$ cat config.mk
export PLATFORM = ihp-sg13g2
export DESIGN_NAME = cpu_run_ctrl
export DESIGN_NICKNAME = d
export VERILOG_FILES = /design/src/rtl/cpu_run_ctrl_pkg.sv /design/src/rtl/cpu_run_ctrl_imem_port_mux.sv /design/src/rtl/cpu_run_ctrl.sv
export SDC_FILE = /design/constraint.sdc
export NUM_CORES = 1
export LEC_CHECK = 0
export BUFFER_PORTS_ARGS = -buffer_cell sg13g2_buf_2
export CELL_PAD_IN_SITES_DETAIL_PLACEMENT = 1
export CELL_PAD_IN_SITES_GLOBAL_PLACEMENT = 2
export CORE_MARGIN = 22
export CORE_UTILIZATION = 27
export DETAILED_ROUTE_END_ITERATION = 7
export PLACE_DENSITY = 0.78
export SLEW_MARGIN = 5
export SYNTH_ARGS = -nofsm -noshare
export SYNTH_HDL_FRONTEND = slang
export SYNTH_SLANG_ARGS = --single-unit
$ cat constraint.sdc
create_clock -name CLK -period 2 [get_ports CLK]
set_clock_uncertainty 0.15 [all_clocks]
set_input_delay 0.6 -clock CLK [delete_from_list [all_inputs] [get_ports CLK]]
set_output_delay 0.6 -clock CLK [all_outputs]
set_load 0.02 [all_outputs]
$ cat src/rtl/cpu_run_ctrl_pkg.sv
// Shared types and constants for the CPU run controller: FSM state, run mode,
// halt opcode default and the CPU opcode field encodings.
package cpu_run_ctrl_pkg;

  typedef enum logic [1:0] {
    ST_IDLE  = 2'd0,
    ST_FETCH = 2'd1,
    ST_EXEC  = 2'd2,
    ST_HALT  = 2'd3
  } state_t;

  typedef enum logic {
    MODE_RUN  = 1'b0,
    MODE_STEP = 1'b1
  } mode_t;

  localparam logic [7:0] HALT_INSTR_DEF = 8'hFF;
  localparam int         MAX_INSTR_DEF  = 1000;
  localparam int         CNT_W_DEF      = 16;

  // Top two opcode bits of a CPU instruction
  localparam logic [1:0] OP_ADD   = 2'b00;
  localparam logic [1:0] OP_LOAD  = 2'b01;
  localparam logic [1:0] OP_STORE = 2'b10;
  localparam logic [1:0] OP_JMP   = 2'b11;

endpackage

$ cat src/rtl/cpu_run_ctrl_imem_port_mux.sv
// Single-port instruction RAM arbitration: an accepted loader write owns the
// port, otherwise the CPU program counter addresses it for fetch.
module imem_port_mux (
  input  logic       i_load_sel,
  input  logic [7:0] i_load_addr,
  input  logic [7:0] i_load_data,
  input  logic [7:0] i_cpu_pc,
  output logic [7:0] o_mem_addr,
  output logic       o_mem_we,
  output logic [7:0] o_mem_wdata
);

  always_comb begin
    o_mem_addr  = i_load_sel ? i_load_addr : i_cpu_pc;
    o_mem_we    = i_load_sel;
    o_mem_wdata = i_load_sel ? i_load_data : 8'h00;
  end

endmodule

$ cat src/rtl/cpu_run_ctrl.sv
// Run controller between the 8-bit CPU and its instruction RAM: fetch/execute
// sequencing with run, step, halt request, halt opcode and retired-count watchdog.
module cpu_run_ctrl
  import cpu_run_ctrl_pkg::*;
#(
  parameter logic [7:0] HALT_INSTR = HALT_INSTR_DEF,
  parameter int         MAX_INSTR  = MAX_INSTR_DEF,
  parameter int         CNT_W      = CNT_W_DEF
) (
  input  logic             CLK,
  input  logic             reset,
  input  logic             start,
  input  logic             step,
  input  logic             halt_req,
  input  logic             clear,
  input  logic             load_valid,
  input  logic [7:0]       load_addr,
  input  logic [7:0]       load_data,
  output logic             load_ready,
  input  logic [7:0]       cpu_pc,
  output logic [7:0]       cpu_instr,
  output logic             cpu_en,
  output logic             cpu_rst,
  output logic [7:0]       mem_addr,
  output logic             mem_we,
  output logic [7:0]       mem_wdata,
  input  logic [7:0]       mem_rdata,
  output logic             runningLED,
  output logic             halted,
  output logic             timeout,
  output logic [CNT_W-1:0] instr_count
);

  localparam bit               LP_WD_EN = (MAX_INSTR != 0);
  localparam logic [CNT_W-1:0] LP_WD_MAX = CNT_W'(MAX_INSTR);

  state_t           r_state, w_state_nxt;
  mode_t            r_mode;
  logic             r_stop;
  logic             r_timeout;
  logic             r_cpu_rst;
  logic [CNT_W-1:0] r_cnt;

  logic             w_is_halt, w_exec_ok, w_idle_hlt, w_clear_acc;
  logic             w_go, w_wd_hit, w_stop_now, w_load_sel;
  logic [CNT_W-1:0] w_cnt_inc;

  assign w_is_halt   = (mem_rdata == HALT_INSTR);
  assign w_exec_ok   = (r_state == ST_EXEC) && !w_is_halt;
  assign w_idle_hlt  = (r_state == ST_IDLE) || (r_state == ST_HALT);
  assign w_clear_acc = clear && w_idle_hlt;
  assign w_go        = start || step;
  assign w_cnt_inc   = (&r_cnt) ? r_cnt : r_cnt + 1'b1;
  assign w_wd_hit    = LP_WD_EN && (w_cnt_inc == LP_WD_MAX);
  // A halt request or watchdog hit in the last EXEC cycle still stops this exit
  assign w_stop_now  = r_stop || halt_req || (w_exec_ok && w_wd_hit);
  assign w_load_sel  = load_valid && load_ready;

  // State register
  always_ff @(posedge CLK) begin
    if (reset) r_state <= ST_IDLE;
    else       r_state <= w_state_nxt;
  end

  // Next-state logic
  always_comb begin
    w_state_nxt = r_state;
    case (r_state)
      ST_IDLE:  if (w_go) w_state_nxt = ST_FETCH;
      ST_FETCH: w_state_nxt = ST_EXEC;
      ST_EXEC: begin
        if (w_is_halt)                              w_state_nxt = ST_HALT;
        else if (r_mode == MODE_RUN && !w_stop_now) w_state_nxt = ST_FETCH;
        else if (r_mode == MODE_STEP)               w_state_nxt = ST_IDLE;
        else                                        w_state_nxt = ST_HALT;
      end
      ST_HALT:  if (clear) w_state_nxt = ST_IDLE;
      default:  w_state_nxt = ST_IDLE;
    endcase
  end

  // Outputs; reset masks anything that could disturb the CPU or RAM mid-abort
  always_comb begin
    cpu_en     = w_exec_ok && !reset;
    cpu_instr  = (r_state == ST_EXEC && !reset) ? mem_rdata : 8'h00;
    load_ready = w_idle_hlt && !reset;
    runningLED = (r_state == ST_FETCH) || (r_state == ST_EXEC);
    halted     = (r_state == ST_HALT);
  end

  // Run mode, stop flag, counter, watchdog flag and CPU reset stretch
  always_ff @(posedge CLK) begin
    if (reset) begin
      r_mode    <= MODE_RUN;
      r_stop    <= 1'b0;
      r_cnt     <= '0;
      r_timeout <= 1'b0;
      r_cpu_rst <= 1'b1;
    end else begin
      r_cpu_rst <= w_clear_acc;
      if (r_state == ST_IDLE && w_go)
        r_mode <= start ? MODE_RUN : MODE_STEP;
      // EXEC always exits, so any pending stop is consumed there
      if (w_clear_acc || r_state == ST_EXEC) r_stop <= 1'b0;
      else if (r_state == ST_FETCH && halt_req) r_stop <= 1'b1;
      if (w_clear_acc)    r_cnt <= '0;
      else if (w_exec_ok) r_cnt <= w_cnt_inc;
      if (w_clear_acc)                r_timeout <= 1'b0;
      else if (w_exec_ok && w_wd_hit) r_timeout <= 1'b1;
    end
  end

  assign cpu_rst     = reset || r_cpu_rst;
  assign timeout     = r_timeout;
  assign instr_count = r_cnt;

  imem_port_mux u_mux (
    .i_load_sel  (w_load_sel),
    .i_load_addr (load_addr),
    .i_load_data (load_data),
    .i_cpu_pc    (cpu_pc),
    .o_mem_addr  (mem_addr),
    .o_mem_we    (mem_we),
    .o_mem_wdata (mem_wdata)
  );

endmodule

==> results of run 1 <==
==> where the power goes <==
group | total (mW) | internal, mW | switching, mW
Sequential | 0.606 | 0.602 | 0.00341
Combinational | 0.175 | 0.0929 | 0.0816
Clock | 0.197 | 0.0952 | 0.101
==> per-layer routing <==
| layer | global-route usage | share of wire | vias up | wire (um) |
|---|---|---|---|---|
| Metal4 | 0 | 0.0060 | 0 | 48 |
| Metal3 | 0.0951 | 0.52 | 12 | 4150 |
| Metal1 | - | - | 833 | - |
| Metal5 | 0 | 0 | - | 0 |
| Metal2 | 0.119 | 0.47 | 693 | 3760 |
==> final cells by class <==
cell class / instances / area [sq um] / area share
Multi-Input combinational cell: 134 / 1380 / 0.363
Sequential cell: 22 / 1080 / 0.283
Timing Repair Buffer: 98 / 1060 / 0.278
Tie cell: 22 / 160 / 0.0420
Clock buffer: 5 / 72.6 / 0.0191
Inverter: 8 / 43.5 / 0.0115
Clock inverter: 2 / 10.9 / 0.00286
==> per-stage QoR <==
step | util | hold WS [ns] | setup TNS [ns] | instance area (sq um)
2_1_floorplan | - | 0.123 | 0 | 2720
3_3_place_gp | 0.386 | 0.135 | 0 | 3540
3_5_place_dp | 0.386 | 0.138 | -0.00434 | 3540
4_1_cts | 0.395 | 0.151 | 0 | 3620
5_1_grt | 0.415 | 0.176 | -0.0160 | 3800
6_report | 0.415 | 0.144 | 0 | 3800
==> sequential cells by signal (all words and copies together), names as in the netlist <==
signal / cells
instr_count: 16
r_cpu_rst: 1
r_mode: 1
r_state: 2
r_stop: 1
timeout: 1
==> worst reg2reg max path, stage delays in order, from the launching register on <==
cell,delay (ns)
sg13g2_dfrbpq_1,0.19
sg13g2_buf_1,0.14
sg13g2_nand2b_1,0.10
sg13g2_buf_1,0.10
sg13g2_a21o_1,0.12
sg13g2_buf_2,0.13
sg13g2_nor4_2,0.29
sg13g2_and4_1,0.22
sg13g2_nor3_1,0.04
==> cells in the final DEF (no fill, tap or decap), types with 2 or more instances in the layout <==
cell | netlist | final
sg13g2_and3_1 | 3 | 3
sg13g2_inv_1 | 8 | 10
sg13g2_nor2_1 | 15 | 14
sg13g2_and2_1 | 24 | 23
sg13g2_nor2b_1 | 2 | 2
sg13g2_buf_4 | 0 | 5
sg13g2_nand3_1 | 6 | 6
sg13g2_nand2_1 | 5 | 5
sg13g2_or2_1 | 4 | 4
sg13g2_nor4_1 | 4 | 4
sg13g2_nand4_1 | 5 | 5
sg13g2_o21ai_1 | 2 | 2
sg13g2_mux2_1 | 9 | 8
sg13g2_dfrbpq_1 | 22 | 22
sg13g2_nand3b_1 | 2 | 2
sg13g2_buf_1 | 1 | 7
sg13g2_nand2b_1 | 3 | 3
sg13g2_nor3_1 | 13 | 13
sg13g2_a21o_1 | 3 | 3
sg13g2_buf_2 | 4 | 80
sg13g2_buf_8 | 0 | 10
sg13g2_and4_1 | 4 | 4
sg13g2_xor2_1 | 3 | 3
sg13g2_tiehi | 1 | 22
sg13g2_a21oi_1 | 22 | 22
==> logic make-up (layout without fill, tap and decap cells) <==
| logic type | Yosys count | in the layout |
|---|---|---|
| multiplexers | 9 | 9 |
| flip-flops | 22 | 22 |
| XOR/XNOR | 4 | 4 |
| other | 1 | 22 |
| AND/OR/NAND/NOR | 93 | 93 |
| buffers and inverters | 13 | 113 |
| AO/OA/AOI/OAI | 28 | 28 |
==> repair_timing <==
action	CTS	global route
setup buffers	0	2
pin swaps	0	1
endpoints found under the setup margin	5	20
gates resized for setup	1	13
cloned	0	0
==> worst paths after layout <==
path	from	endpoint	slack (ns)	cells past startpoint
max	reset	mem_addr[6]	0.03	6
min	timeout$_SDFFE_PP0P_	timeout$_SDFFE_PP0P_	0.14	2
max reg2reg	r_state[1]$_SDFFE_PP0P_	instr_count[14]$_SDFFE_PP0P_	0.39	8
min reg2reg	timeout$_SDFFE_PP0P_	timeout$_SDFFE_PP0P_	0.14	2
==> impl_summary.log, run 1 <==
[metrics] inserted tap cell count: 0
[metrics] Max Fanout on Critical Path: 3
[metrics] type of the worst min-delay path: flip-flop to flip-flop
[metrics] remaining antenna violation count: 0
[metrics] overall routing resource usage: 0.0529
[metrics] area share of xor/xnor cells in the synthesized design: 0.0228
[metrics] post-synthesis average cell area: 15.0 sq um
[metrics] cell chosen for the clock root: sg13g2_buf_4
[metrics] fin cells: between 200 and 300
[metrics] Remaining Overflow, GRT: 0
[metrics] H-tree depth: 2
[metrics] power per cell area: 257 nW/um^2
[metrics] total power: 0.977 mW
[metrics] CP top delay family: buffers and inverters
[metrics] wire length after detailed routing: 7960 um
[metrics] hold violation total from the final report: 0
[metrics] crit-path max cell delay: about 0.18 ns
[metrics] Ys Warns: 1
[metrics] ranking of synthesized cells by area: sg13g2_dfrbpq_1 (42%), sg13g2_and2_1 (8.6%), sg13g2_a21oi_1 (7.8%), sg13g2_mux2_1 (6.4%), sg13g2_nor3_1 (4.6%)
[metrics] sequential fraction of the synthesis area: 0.423
[metrics] source-to-sink clock delay at the later pin of the worst-skew pair: 0.19 ns
[metrics] number of placed instances with taps included: about 280
[metrics] ports placed on the boundary: between 80 and 90
[metrics] initial standard-cell utilization of the core: 0.278
[metrics] final RePlAce weighted congestion: between 0.6 and 0.7
[metrics] clock transition at the registers of the reported paths: roughly 0.040 ns
[metrics] Post-synth top cells: sg13g2_and2_1 (24), sg13g2_a21oi_1 (22), sg13g2_dfrbpq_1 (22)
[metrics] Worst setup EP type: output port
[metrics] type of origin of the critical path: input pin
[metrics] routed length per placed instance: roughly 27 um
[metrics] number of buffers on the longest clock path: 2
[metrics] portion of netlist area occupied by mux cells: 0.0641
[metrics] Worst Path Buf+Inv: 3
[metrics] worst-margin pin slew: roughly 0.40 ns
[metrics] critical path data arrival time: ~1.2 ns
[metrics] run status: complete, no violations
[metrics] most frequently used flop master after synthesis: sg13g2_dfrbpq_1
[metrics] Pre-Repair DR Iteration Count: 4
[metrics] # Max-Cap Violations: 0
[metrics] pre-CTS setup slack: -0.00272 ns
[metrics] fraction of final layout cells with drive strength greater than 1: 0.344
[metrics] final net count: 330
[metrics] peak clock frequency supported by timing: 508 MHz
[metrics] count of final setup violators: 0
[metrics] placement row count: 25
[metrics] first-pass GRT wire length: about 12000 um
[metrics] reported leakage power: between 300 and 400 nW
[metrics] dominant cell type by area after synthesis: sg13g2_dfrbpq_1
[metrics] count of inserted antenna diode cells: 0
[metrics] count of input and output buffers: between 80 and 90
[metrics] category of the critical setup timing path: input pin to output port
[metrics] complex-gate fraction of the synthesized area: 0.105
[metrics] largest net degree at the start of global routing: 9
[metrics] dominant combinational cell family by area after synthesis: simple AND/OR/NAND/NOR gates
[metrics] Synth Instances: 170
[metrics] number of hold-repair buffers added at the cts stage: 0
[metrics] most common cell in the netlist: sg13g2_and2_1
[metrics] RSZ-0062 raised after global routing: yes
[metrics] smallest setup slack after layout: roughly 0.032 ns
[metrics] required time reported for the critical path endpoint: about 1.3 ns
[metrics] Filler cells: about 690
[metrics] Pins Over Slew Limit: 0
[metrics] via count of the routed design: 1538
[metrics] cell-by-cell listing of the critical path: buf_16 > nor2_2 > and2_2 > buf_8 > mux2_2 > buf_8
[metrics] area share of and/or/nand/nor cells after synthesis: 0.348
[metrics] core footprint: just over 9000 sq um
[metrics] chip width: 141 um
[metrics] Synth cell types: 28
[metrics] number of clock sinks: 22
[metrics] overall die area: around 20000 sq um
[metrics] violation count after the first detailed-routing iteration: 84
[metrics] area overhead of the layout relative to synthesis: 49.4%
[metrics] post-synthesis instance area: 2550 sq um
[metrics] die height: 141 um
[metrics] TritonCTS clock tree: built
[metrics] slowest library cell on the worst path: sg13g2_mux2_2
[metrics] Slew HR: 0.841
[metrics] cell repeated most along the worst path: sg13g2_buf_8
[metrics] worst voltage drop across the vdd grid: around 2.1 mV
[metrics] number of max-fanout violations in the final report: 0
[metrics] share of the cycle needed by the critical path after routing: 0.984
[metrics] total half-perimeter wirelength after legalization and detailed placement: between 6000 and 7000 um
[metrics] fraction of synthesized cell area taken by the top area cell type: 0.423
[metrics] routed vias/inst: 5.29
[metrics] final critical path time including I/O delays and setup: 1.97 ns
[metrics] number of buffers inserted during clock tree synthesis: 5
[metrics] vias in the first global route: 1639
[metrics] initial antenna violation count: 0
[metrics] flop and latch count out of synthesis: 22
[metrics] detailed-route DRC error count: 0
No activity file was read; power rests on OpenSTA's default activity.
==> run 2: changes to the inputs <==
- clock period: 2 -> 2.24 ns (I/O delays scaled with it)
==> run 2 against run 1 <==
Sequential power decreased by 10%. Die area unchanged. First-iteration DRC count shrank 56%.
==> impl_summary.log, run 2 (synthesis results as in run 1) <==
[metrics] type of the worst min-delay path: flip-flop to flip-flop (unchanged)
[metrics] setup total negative slack: 0 ns (unchanged)
[metrics] RSZ-0062 raised after global routing: no (was yes)
[metrics] total half-perimeter wirelength after legalization and detailed placement: 6300 um (was 6720 um)
[metrics] placement row count: 25 (unchanged)
[metrics] count of input and output buffers: 85 (unchanged)
[metrics] remaining antenna violation count: 0 (unchanged)
[metrics] Hold WS: 0.153 ns (was 0.144 ns)
[metrics] DR top layer: Metal4 (unchanged)
[metrics] power per cell area: 234 nW/um^2 (was 257 nW/um^2)
[metrics] Metal4 wire length: 5 um (was 48 um)
[metrics] crit-path max cell delay: 0.16 ns (was 0.18 ns)
[metrics] core footprint: 9160 sq um (unchanged)
[metrics] Remaining Overflow, GRT: 0 (unchanged)
[metrics] first-pass GRT wire length: 10700 um (was 11600 um)
[metrics] Metal2 wire length: 3610 um (was 3760 um)
[metrics] Worst setup EP type: output port (unchanged)
[metrics] via count of the routed design: 1503 (was 1538)
[metrics] category of the critical setup timing path: input pin to output port (unchanged)
[metrics] die height: 141 um (unchanged)
[metrics] fraction of final layout cells with drive strength greater than 1: 0.333 (was 0.344)
[metrics] TritonCTS clock tree: built (unchanged)
[metrics] source-to-sink clock delay at the later pin of the worst-skew pair: 0.19 ns (about the same)
[metrics] required time reported for the critical path endpoint: 1.42 ns (was 1.25 ns)
[metrics] fin cells: 285 (was 291)
[metrics] most common library cell in the layout ignoring fill and taps: sg13g2_buf_2 (unchanged)
[metrics] number of clock sinks: 22 (unchanged)
[metrics] final RePlAce weighted congestion: 0.582 (was 0.602)
[metrics] cell chosen for the clock root: sg13g2_buf_4 (unchanged)
[metrics] Slew HR: 0.828 (was 0.841)
[metrics] count of final setup violators: 0 (unchanged)
[metrics] worst min-delay path endpoint: timeout$_SDFFE_PP0P_ (unchanged)
[metrics] wire length after detailed routing: 7300 um (was 7960 um)
[metrics] Hold Path Depth: 2 (unchanged)
[metrics] slowest library cell on the worst path: sg13g2_mux2_1 (was sg13g2_mux2_2)
[metrics] number of buffers on the longest clock path: 2 (unchanged)
[metrics] initial standard-cell utilization of the core: 0.278 (unchanged)
[metrics] overall die area: 19900 sq um (unchanged)
[metrics] Pre-Repair DR Iteration Count: 2 (was 4)
[metrics] area overhead of the layout relative to synthesis: 41.3% (was 49.4%)
[metrics] startpoint of the worst register-to-register path: r_state[1]$_SDFFE_PP0P_ (unchanged)
[metrics] register-to-register setup slack: 0.72 ns (was 0.39 ns)
[metrics] detailed-route DRC error count: 0 (unchanged)
[metrics] type of origin of the critical path: input pin (unchanged)
[metrics] number of resized instances in the post-cts repair step: 0 (was 1)
[metrics] worst voltage drop across the vdd grid: 1.00 mV (was 2.12 mV)
[metrics] # Max-Cap Violations: 0 (unchanged)
[metrics] ports placed on the boundary: 86 (unchanged)
[metrics] routed vias/inst: 5.27 (was 5.29)
[metrics] Worst Path Buf+Inv: 3 (unchanged)
[metrics] critical path data arrival time: 1.33 ns (was 1.22 ns)
[metrics] H-tree depth: 2 (unchanged)
[metrics] Largest register FFs: 16 (unchanged)
[metrics] clock transition at the registers of the reported paths: 0.04 ns (about the same)
[metrics] commonest non-fill, non-tap cells in the layout: sg13g2_buf_2 (86), sg13g2_and2_1 (24), sg13g2_a21oi_1 (22), sg13g2_dfrbpq_1 (22), sg13g2_tiehi (22) (was sg13g2_buf_2 (80), sg13g2_and2_1 (23), sg13g2_a21oi_1 (22), sg13g2_dfrbpq_1 (22), sg13g2_tiehi (22))
[metrics] cell repeated most along the worst path: sg13g2_buf_2 (was sg13g2_buf_8)
[metrics] routed length per placed instance: 25.6 um (was 27.4 um)
[metrics] run status: complete, no violations (unchanged)
[metrics] count of inserted antenna diode cells: 0 (unchanged)
[metrics] reported leakage power: 338 nW (was 329 nW)
[metrics] Worst Reg-to-Reg Cells: 6 (was 8)
[metrics] startpoint of the tightest hold check path: timeout$_SDFFE_PP0P_ (unchanged)
[metrics] hold violation total from the final report: 0 (unchanged)
[metrics] worst-margin pin slew: 0.431 ns (was 0.398 ns)
[metrics] share of the cycle needed by the critical path after routing: 0.961
[metrics] peak clock frequency supported by timing: roughly 460 MHz
[metrics] final critical path time including I/O delays and setup: 2.15 ns
[metrics] vias in the first global route: 1604 (was 1639)
[metrics] number of placed instances with taps included: 278 (was 282)
[metrics] Max Fanout on Critical Path: 8 (was 3)
[metrics] inserted tap cell count: 0 (unchanged)
[metrics] Post-CTS Setup Bufs: 0 (unchanged)
[metrics] CP top delay family: buffers and inverters (unchanged)
[metrics] number of max-fanout violations in the final report: 0 (unchanged)
[metrics] Filler cells: 685 (unchanged)
[metrics] largest net degree at the start of global routing: 9 (unchanged)
[metrics] length of routed Metal3 wiring: 3690 um (was 4150 um)
[metrics] final net count: 324 (was 330)
[metrics] CP Depth: 6 (unchanged)
[metrics] cell-by-cell listing of the critical path: buf_2 > nor2_2 > and2_1 > buf_8 > mux2_1 > buf_2 (was buf_16 > nor2_2 > and2_2 > buf_8 > mux2_2 > buf_8)
[metrics] Pins Over Slew Limit: 0 (unchanged)
[metrics] reg2reg end: instr_count[14]$_SDFFE_PP0P_ (unchanged)
[metrics] number of hold-repair buffers added at the cts stage: 0 (unchanged)
[metrics] initial antenna violation count: 0 (unchanged)
[metrics] violation count after the first detailed-routing iteration: 37 (was 84)
[metrics] number of buffers inserted during clock tree synthesis: 5 (unchanged)
[metrics] chip width: 141 um (unchanged)
[metrics] overall routing resource usage: 0.0489 (was 0.0529)
==> run 2: final cells by class <==
| class | instances | area [sq um] | area share |
|---|---|---|---|
| multi-input cells | 134 | 1380 | 0.383 |
| flip-flops and latches | 22 | 1080 | 0.300 |
| repair buffers | 92 | 856 | 0.238 |
| tie cells | 22 | 160 | 0.0444 |
| clock buffers | 5 | 72.6 | 0.0202 |
| inverters | 8 | 43.5 | 0.0121 |
| clock inverters | 2 | 10.9 | 0.00303 |
==> run 2: power breakdown <==
group          switching [mW]  internal [mW]
Combinational          0.0642         0.0613
Clock                  0.0888         0.0850
Sequential            0.00524          0.538
==> run 2: worst max-delay path by stage <==
stage	slack, ns	endpoint	start
after floorplan	0.03	mem_addr[6]	reset
after global routing	0.05	mem_wdata[7]	reset
after CTS	0.08	mem_wdata[2]	reset
final	0.09	mem_addr[7]	reset
after global placement	0.09	mem_wdata[3]	reset
after detailed placement	0.08	mem_wdata[5]	reset
==> run 2: per-stage QoR <==
stage	total power [mW]	area, sq um	utilization	setup slack, ns
floorplan	0.615	2700	-	0.0255
global placement	0.676	3510	0.384	0.0922
detailed placement	0.677	3510	0.384	0.0849
CTS	0.853	3600	0.393	0.0832
global route	0.877	3600	0.393	0.0468
finish	0.843	3600	0.393	0.0882
==> run 2: tightest hold or removal path: cells and delay by family, from the launching register on <==
kind                   cells  cell delay [ns]
flip-flops                 1             0.18
AO/OA/AOI/OAI              1             0.05
buffers and inverters      1             0.03
==> run 2: layer usage <==
metal,vias up,track usage
Metal1,823,-
Metal2,678,0.116
Metal3,2,0.0833
Metal4,0,0
Metal5,-,0
==> run 3: changes to the inputs <==
- CORE_UTILIZATION: 27 -> 28
- PLACE_DENSITY: 0.78 -> 0.79
- RECOVER_POWER: unset -> 50
- SYNTH_HIERARCHICAL: unset -> 1
==> run 3 against run 2 <==
Non-clock buffer count increased by 4. Via count decreased by 1.2%. Flip-flop and latch count unchanged. Core utilization decreased by 0.60 points. Setup slack about the same. Register-to-register slack got worse by 0.22 ns. Area after synthesis increased by 3.5%. Critical path type unchanged.
==> impl_summary.log, run 3 <==
[metrics] total half-perimeter wirelength after legalization and detailed placement: 6470 um (was 6300 um)
[metrics] final critical path time including I/O delays and setup: 2.15 ns (about the same)
[metrics] type of origin of the critical path: input pin (unchanged)
[metrics] portion of netlist area occupied by mux cells: 0.0661 (was 0.0641)
[metrics] ranking of synthesized cells by area: sg13g2_dfrbpq_1 (41%), sg13g2_and2_1 (7.9%), sg13g2_a21oi_1 (5.5%), sg13g2_nor2_1 (5.2%), sg13g2_mux2_2 (4.5%) (was sg13g2_dfrbpq_1 (42%), sg13g2_and2_1 (8.6%), sg13g2_a21oi_1 (7.8%), sg13g2_mux2_1 (6.4%), sg13g2_nor3_1 (4.6%))
[metrics] fraction of final layout cells with drive strength greater than 1: 0.288 (was 0.333)
[metrics] area share of xor/xnor cells in the synthesized design: 0.0110 (was 0.0228)
[metrics] Filler cells: 705 (was 685)
[metrics] most common library cell in the layout ignoring fill and taps: sg13g2_buf_2 (unchanged)
[metrics] cell chosen for the clock root: sg13g2_buf_4 (unchanged)
[metrics] via count of the routed design: 1485 (was 1503)
[metrics] area share of and/or/nand/nor cells after synthesis: 0.321 (was 0.348)
[metrics] number of buffers on the longest clock path: 2 (unchanged)
[metrics] number of max-fanout violations in the final report: 0 (unchanged)
[metrics] worst-margin pin slew: 0.366 ns (was 0.431 ns)
[metrics] Remaining Overflow, GRT: 0 (unchanged)
[metrics] violation count after the first detailed-routing iteration: 108 (was 37)
[metrics] Worst setup EP type: output port (unchanged)
[metrics] count of inserted antenna diode cells: 0 (unchanged)
[metrics] complex-gate fraction of the synthesized area: 0.116 (was 0.105)
[metrics] worst voltage drop across the vdd grid: 1.48 mV (was 1.00 mV)
[metrics] first-pass GRT wire length: 11200 um (was 10700 um)
[metrics] Clk network pwr share: 0.208 (was 0.207)
[metrics] critical path data arrival time: 1.33 ns (about the same)
[metrics] sequential share of power: 0.635 (was 0.645)
[metrics] number of buffers inserted during clock tree synthesis: 5 (unchanged)
[metrics] wire length after detailed routing: 7540 um (was 7300 um)
[metrics] chip width: 141 um (about the same)
[metrics] Pre-Repair DR Iteration Count: 4 (was 2)
[metrics] Max Fanout on Critical Path: 8 (unchanged)
[metrics] power per cell area: 243 nW/um^2 (was 234 nW/um^2)
[metrics] fraction of synthesized cell area taken by the top area cell type: 0.409 (was 0.423)
[metrics] category of the critical setup timing path: input pin to output port (unchanged)
[metrics] inserted tap cell count: 0 (unchanged)
[metrics] final net count: 324 (unchanged)
[metrics] Largest register FFs: 16 (unchanged)
[metrics] most frequently used flop master after synthesis: sg13g2_dfrbpq_1 (unchanged)
[metrics] dominant combinational cell family by area after synthesis: simple AND/OR/NAND/NOR gates (unchanged)
[metrics] # Max-Cap Violations: 0 (unchanged)
[metrics] post-synthesis instance area: 2630 sq um (was 2550 sq um)
[metrics] flop and latch count out of synthesis: 22 (unchanged)
[metrics] Pins Over Slew Limit: 0 (unchanged)
[metrics] sequential fraction of the synthesis area: 0.409 (was 0.423)
[metrics] overall routing resource usage: 0.0515 (was 0.0489)
[metrics] required time reported for the critical path endpoint: 1.42 ns (about the same)
[metrics] placement row count: 25 (unchanged)
[metrics] Ys Warns: 4 (was 1)
[metrics] final RePlAce weighted congestion: 0.524 (was 0.582)
[metrics] die height: 141 um (about the same)
[metrics] Post-CTS Setup Bufs: 0 (unchanged)
[metrics] setup total negative slack: 0 ns (unchanged)
[metrics] hold violation total from the final report: 0 (unchanged)
[metrics] largest net degree at the start of global routing: 9 (unchanged)
[metrics] multi-input logic area: 1330 sq um (was 1380 sq um)
[metrics] reported leakage power: 335 nW (was 338 nW)
[metrics] clock transition at the registers of the reported paths: 0.04 ns (about the same)
[metrics] net switching power of the design: 0.171 mW (was 0.158 mW)
[metrics] share of the cycle needed by the critical path after routing: 0.961 (about the same)
[metrics] internal power contribution: 0.686 mW (was 0.684 mW)
[metrics] ports placed on the boundary: 86 (unchanged)
[metrics] count of final setup violators: 0 (unchanged)
[metrics] TritonCTS clock tree: built (unchanged)
[metrics] count of input and output buffers: 85 (unchanged)
[metrics] H-tree depth: 2 (unchanged)
[metrics] run status: complete, no violations (unchanged)
[metrics] post-synthesis average cell area: 15.6 sq um (was 15.0 sq um)
[metrics] sequential cell area: 1080 sq um (unchanged)
[metrics] Synth cell types: 33 (was 28)
[metrics] vias in the first global route: 1606 (was 1604)
[metrics] total power: 0.857 mW (was 0.843 mW)
[metrics] RSZ-0062 raised after global routing: no (unchanged)
[metrics] Synth Instances: 169 (was 170)
[metrics] area overhead of the layout relative to synthesis: 33.8% (was 41.3%)
[metrics] detailed-route DRC error count: 0 (unchanged)
[metrics] Post-synth top cells: sg13g2_and2_1 (23), sg13g2_dfrbpq_1 (22), sg13g2_nor2_1 (19) (was sg13g2_and2_1 (24), sg13g2_a21oi_1 (22), sg13g2_dfrbpq_1 (22))
[metrics] most common cell in the netlist: sg13g2_and2_1 (unchanged)
[metrics] Slew HR: 0.854 (was 0.828)
[metrics] Sw Ratio: 0.199 (was 0.188)
[metrics] core footprint: 9120 sq um (was 9160 sq um)
[metrics] initial antenna violation count: 0 (unchanged)
[metrics] routed length per placed instance: 26.5 um (was 25.6 um)
[metrics] remaining antenna violation count: 0 (unchanged)
[metrics] commonest non-fill, non-tap cells in the layout: sg13g2_buf_2 (65), sg13g2_buf_1 (30), sg13g2_and2_1 (22), sg13g2_dfrbpq_1 (22), sg13g2_tiehi (22) (was sg13g2_buf_2 (86), sg13g2_and2_1 (24), sg13g2_a21oi_1 (22), sg13g2_dfrbpq_1 (22), sg13g2_tiehi (22))
[metrics] combinational cell fraction of total power: 0.158 (was 0.149)
[metrics] number of clock sinks: 22 (unchanged)
[metrics] routed vias/inst: 5.21 (was 5.27)
[metrics] overall die area: 19900 sq um (about the same)
[metrics] initial standard-cell utilization of the core: 0.289 (was 0.278)
[metrics] dominant cell type by area after synthesis: sg13g2_dfrbpq_1 (unchanged)
[metrics] type of the worst min-delay path: flip-flop to flip-flop (unchanged)
[metrics] peak clock frequency supported by timing: 465 MHz (about the same)
[metrics] source-to-sink clock delay at the later pin of the worst-skew pair: 0.19 ns (about the same)
## run 3: logic make-up (layout without fill, tap and decap cells)
kind of cell | count (synthesis) | after routing
other | 1 | 22
AND/OR/NAND/NOR | 88 | 88
XOR/XNOR | 2 | 2
multiplexers | 9 | 9
flip-flops | 22 | 22
buffers and inverters | 16 | 111
AO/OA/AOI/OAI | 31 | 31
## run 3: cell type report
type / count / share of cell area
tie cells: 22 / 0.0453
inverters: 8 / 0.0124
flip-flops and latches: 22 / 0.306
clock buffers: 5 / 0.0206
repair buffers: 96 / 0.236
clock inverters: 2 / 0.00309
multi-input cells: 130 / 0.377
## run 3: routing by layer
layer / vias to the layer above / wire length [um] / GRT usage
Metal3: 10 / 3020 / 0.0731
Metal4: 0 / 78 / 0
Metal5: - / 0 / 0
Metal2: 657 / 4440 / 0.142
Metal1: 818 / - / -
## run 3: stage by stage
stage / hold WS [ns] / utilization / cells / setup WS (ns) / instance area (sq um)
final: 0.138 / 0.387 / 285 / 0.0879 / 3530
after global routing: 0.165 / 0.387 / 285 / 0.0242 / 3530
after CTS: 0.140 / 0.394 / 285 / 0.0704 / 3590
after detailed placement: 0.126 / 0.385 / 278 / 0.0710 / 3510
after global placement: 0.130 / 0.385 / 278 / 0.113 / 3510
after floorplan: 0.132 / - / 190 / 0.00215 / 2790
## run 3: timing repair
| action | 4_1_cts | 5_1_grt |
|---|---|---|
| hold buffers | 0 | 0 |
| endpoints found under the setup margin | 0 | 7 |
| resized for setup | 0 | 1 |
## run 3: critical path: stages
cell	delay, ns
sg13g2_buf_2	0.07
sg13g2_nor2_2	0.05
sg13g2_and2_2	0.14
sg13g2_buf_8	0.10
sg13g2_buf_1	0.10
sg13g2_and2_1	0.09
sg13g2_buf_2	0.10
## run 3: power groups by stage
stage	logic [mW]	registers (mW)	clock network (mW)
2_1_floorplan	0.0833	0.551	0
4_1_cts	0.139	0.544	0.185
5_1_grt	0.149	0.544	0.199
6_report	0.135	0.544	0.178
3_3_place_gp	0.138	0.551	0
3_5_place_dp	0.139	0.551	0
## run 3: path summary, 6_finish.rpt
| check | start | end | slack (ns) | cells after the start |
|---|---|---|---|---|
| worst max-delay path | reset | mem_wdata[6] | 0.09 | 7 |
| worst min-delay path | timeout$_SDFFE_PP0P_ | timeout$_SDFFE_PP0P_ | 0.14 | 2 |
| worst max register to register | instr_count[0]$_SDFFE_PP0P_ | instr_count[14]$_SDFFE_PP0P_ | 0.50 | 5 |
| worst min register to register | timeout$_SDFFE_PP0P_ | timeout$_SDFFE_PP0P_ | 0.14 | 2 |
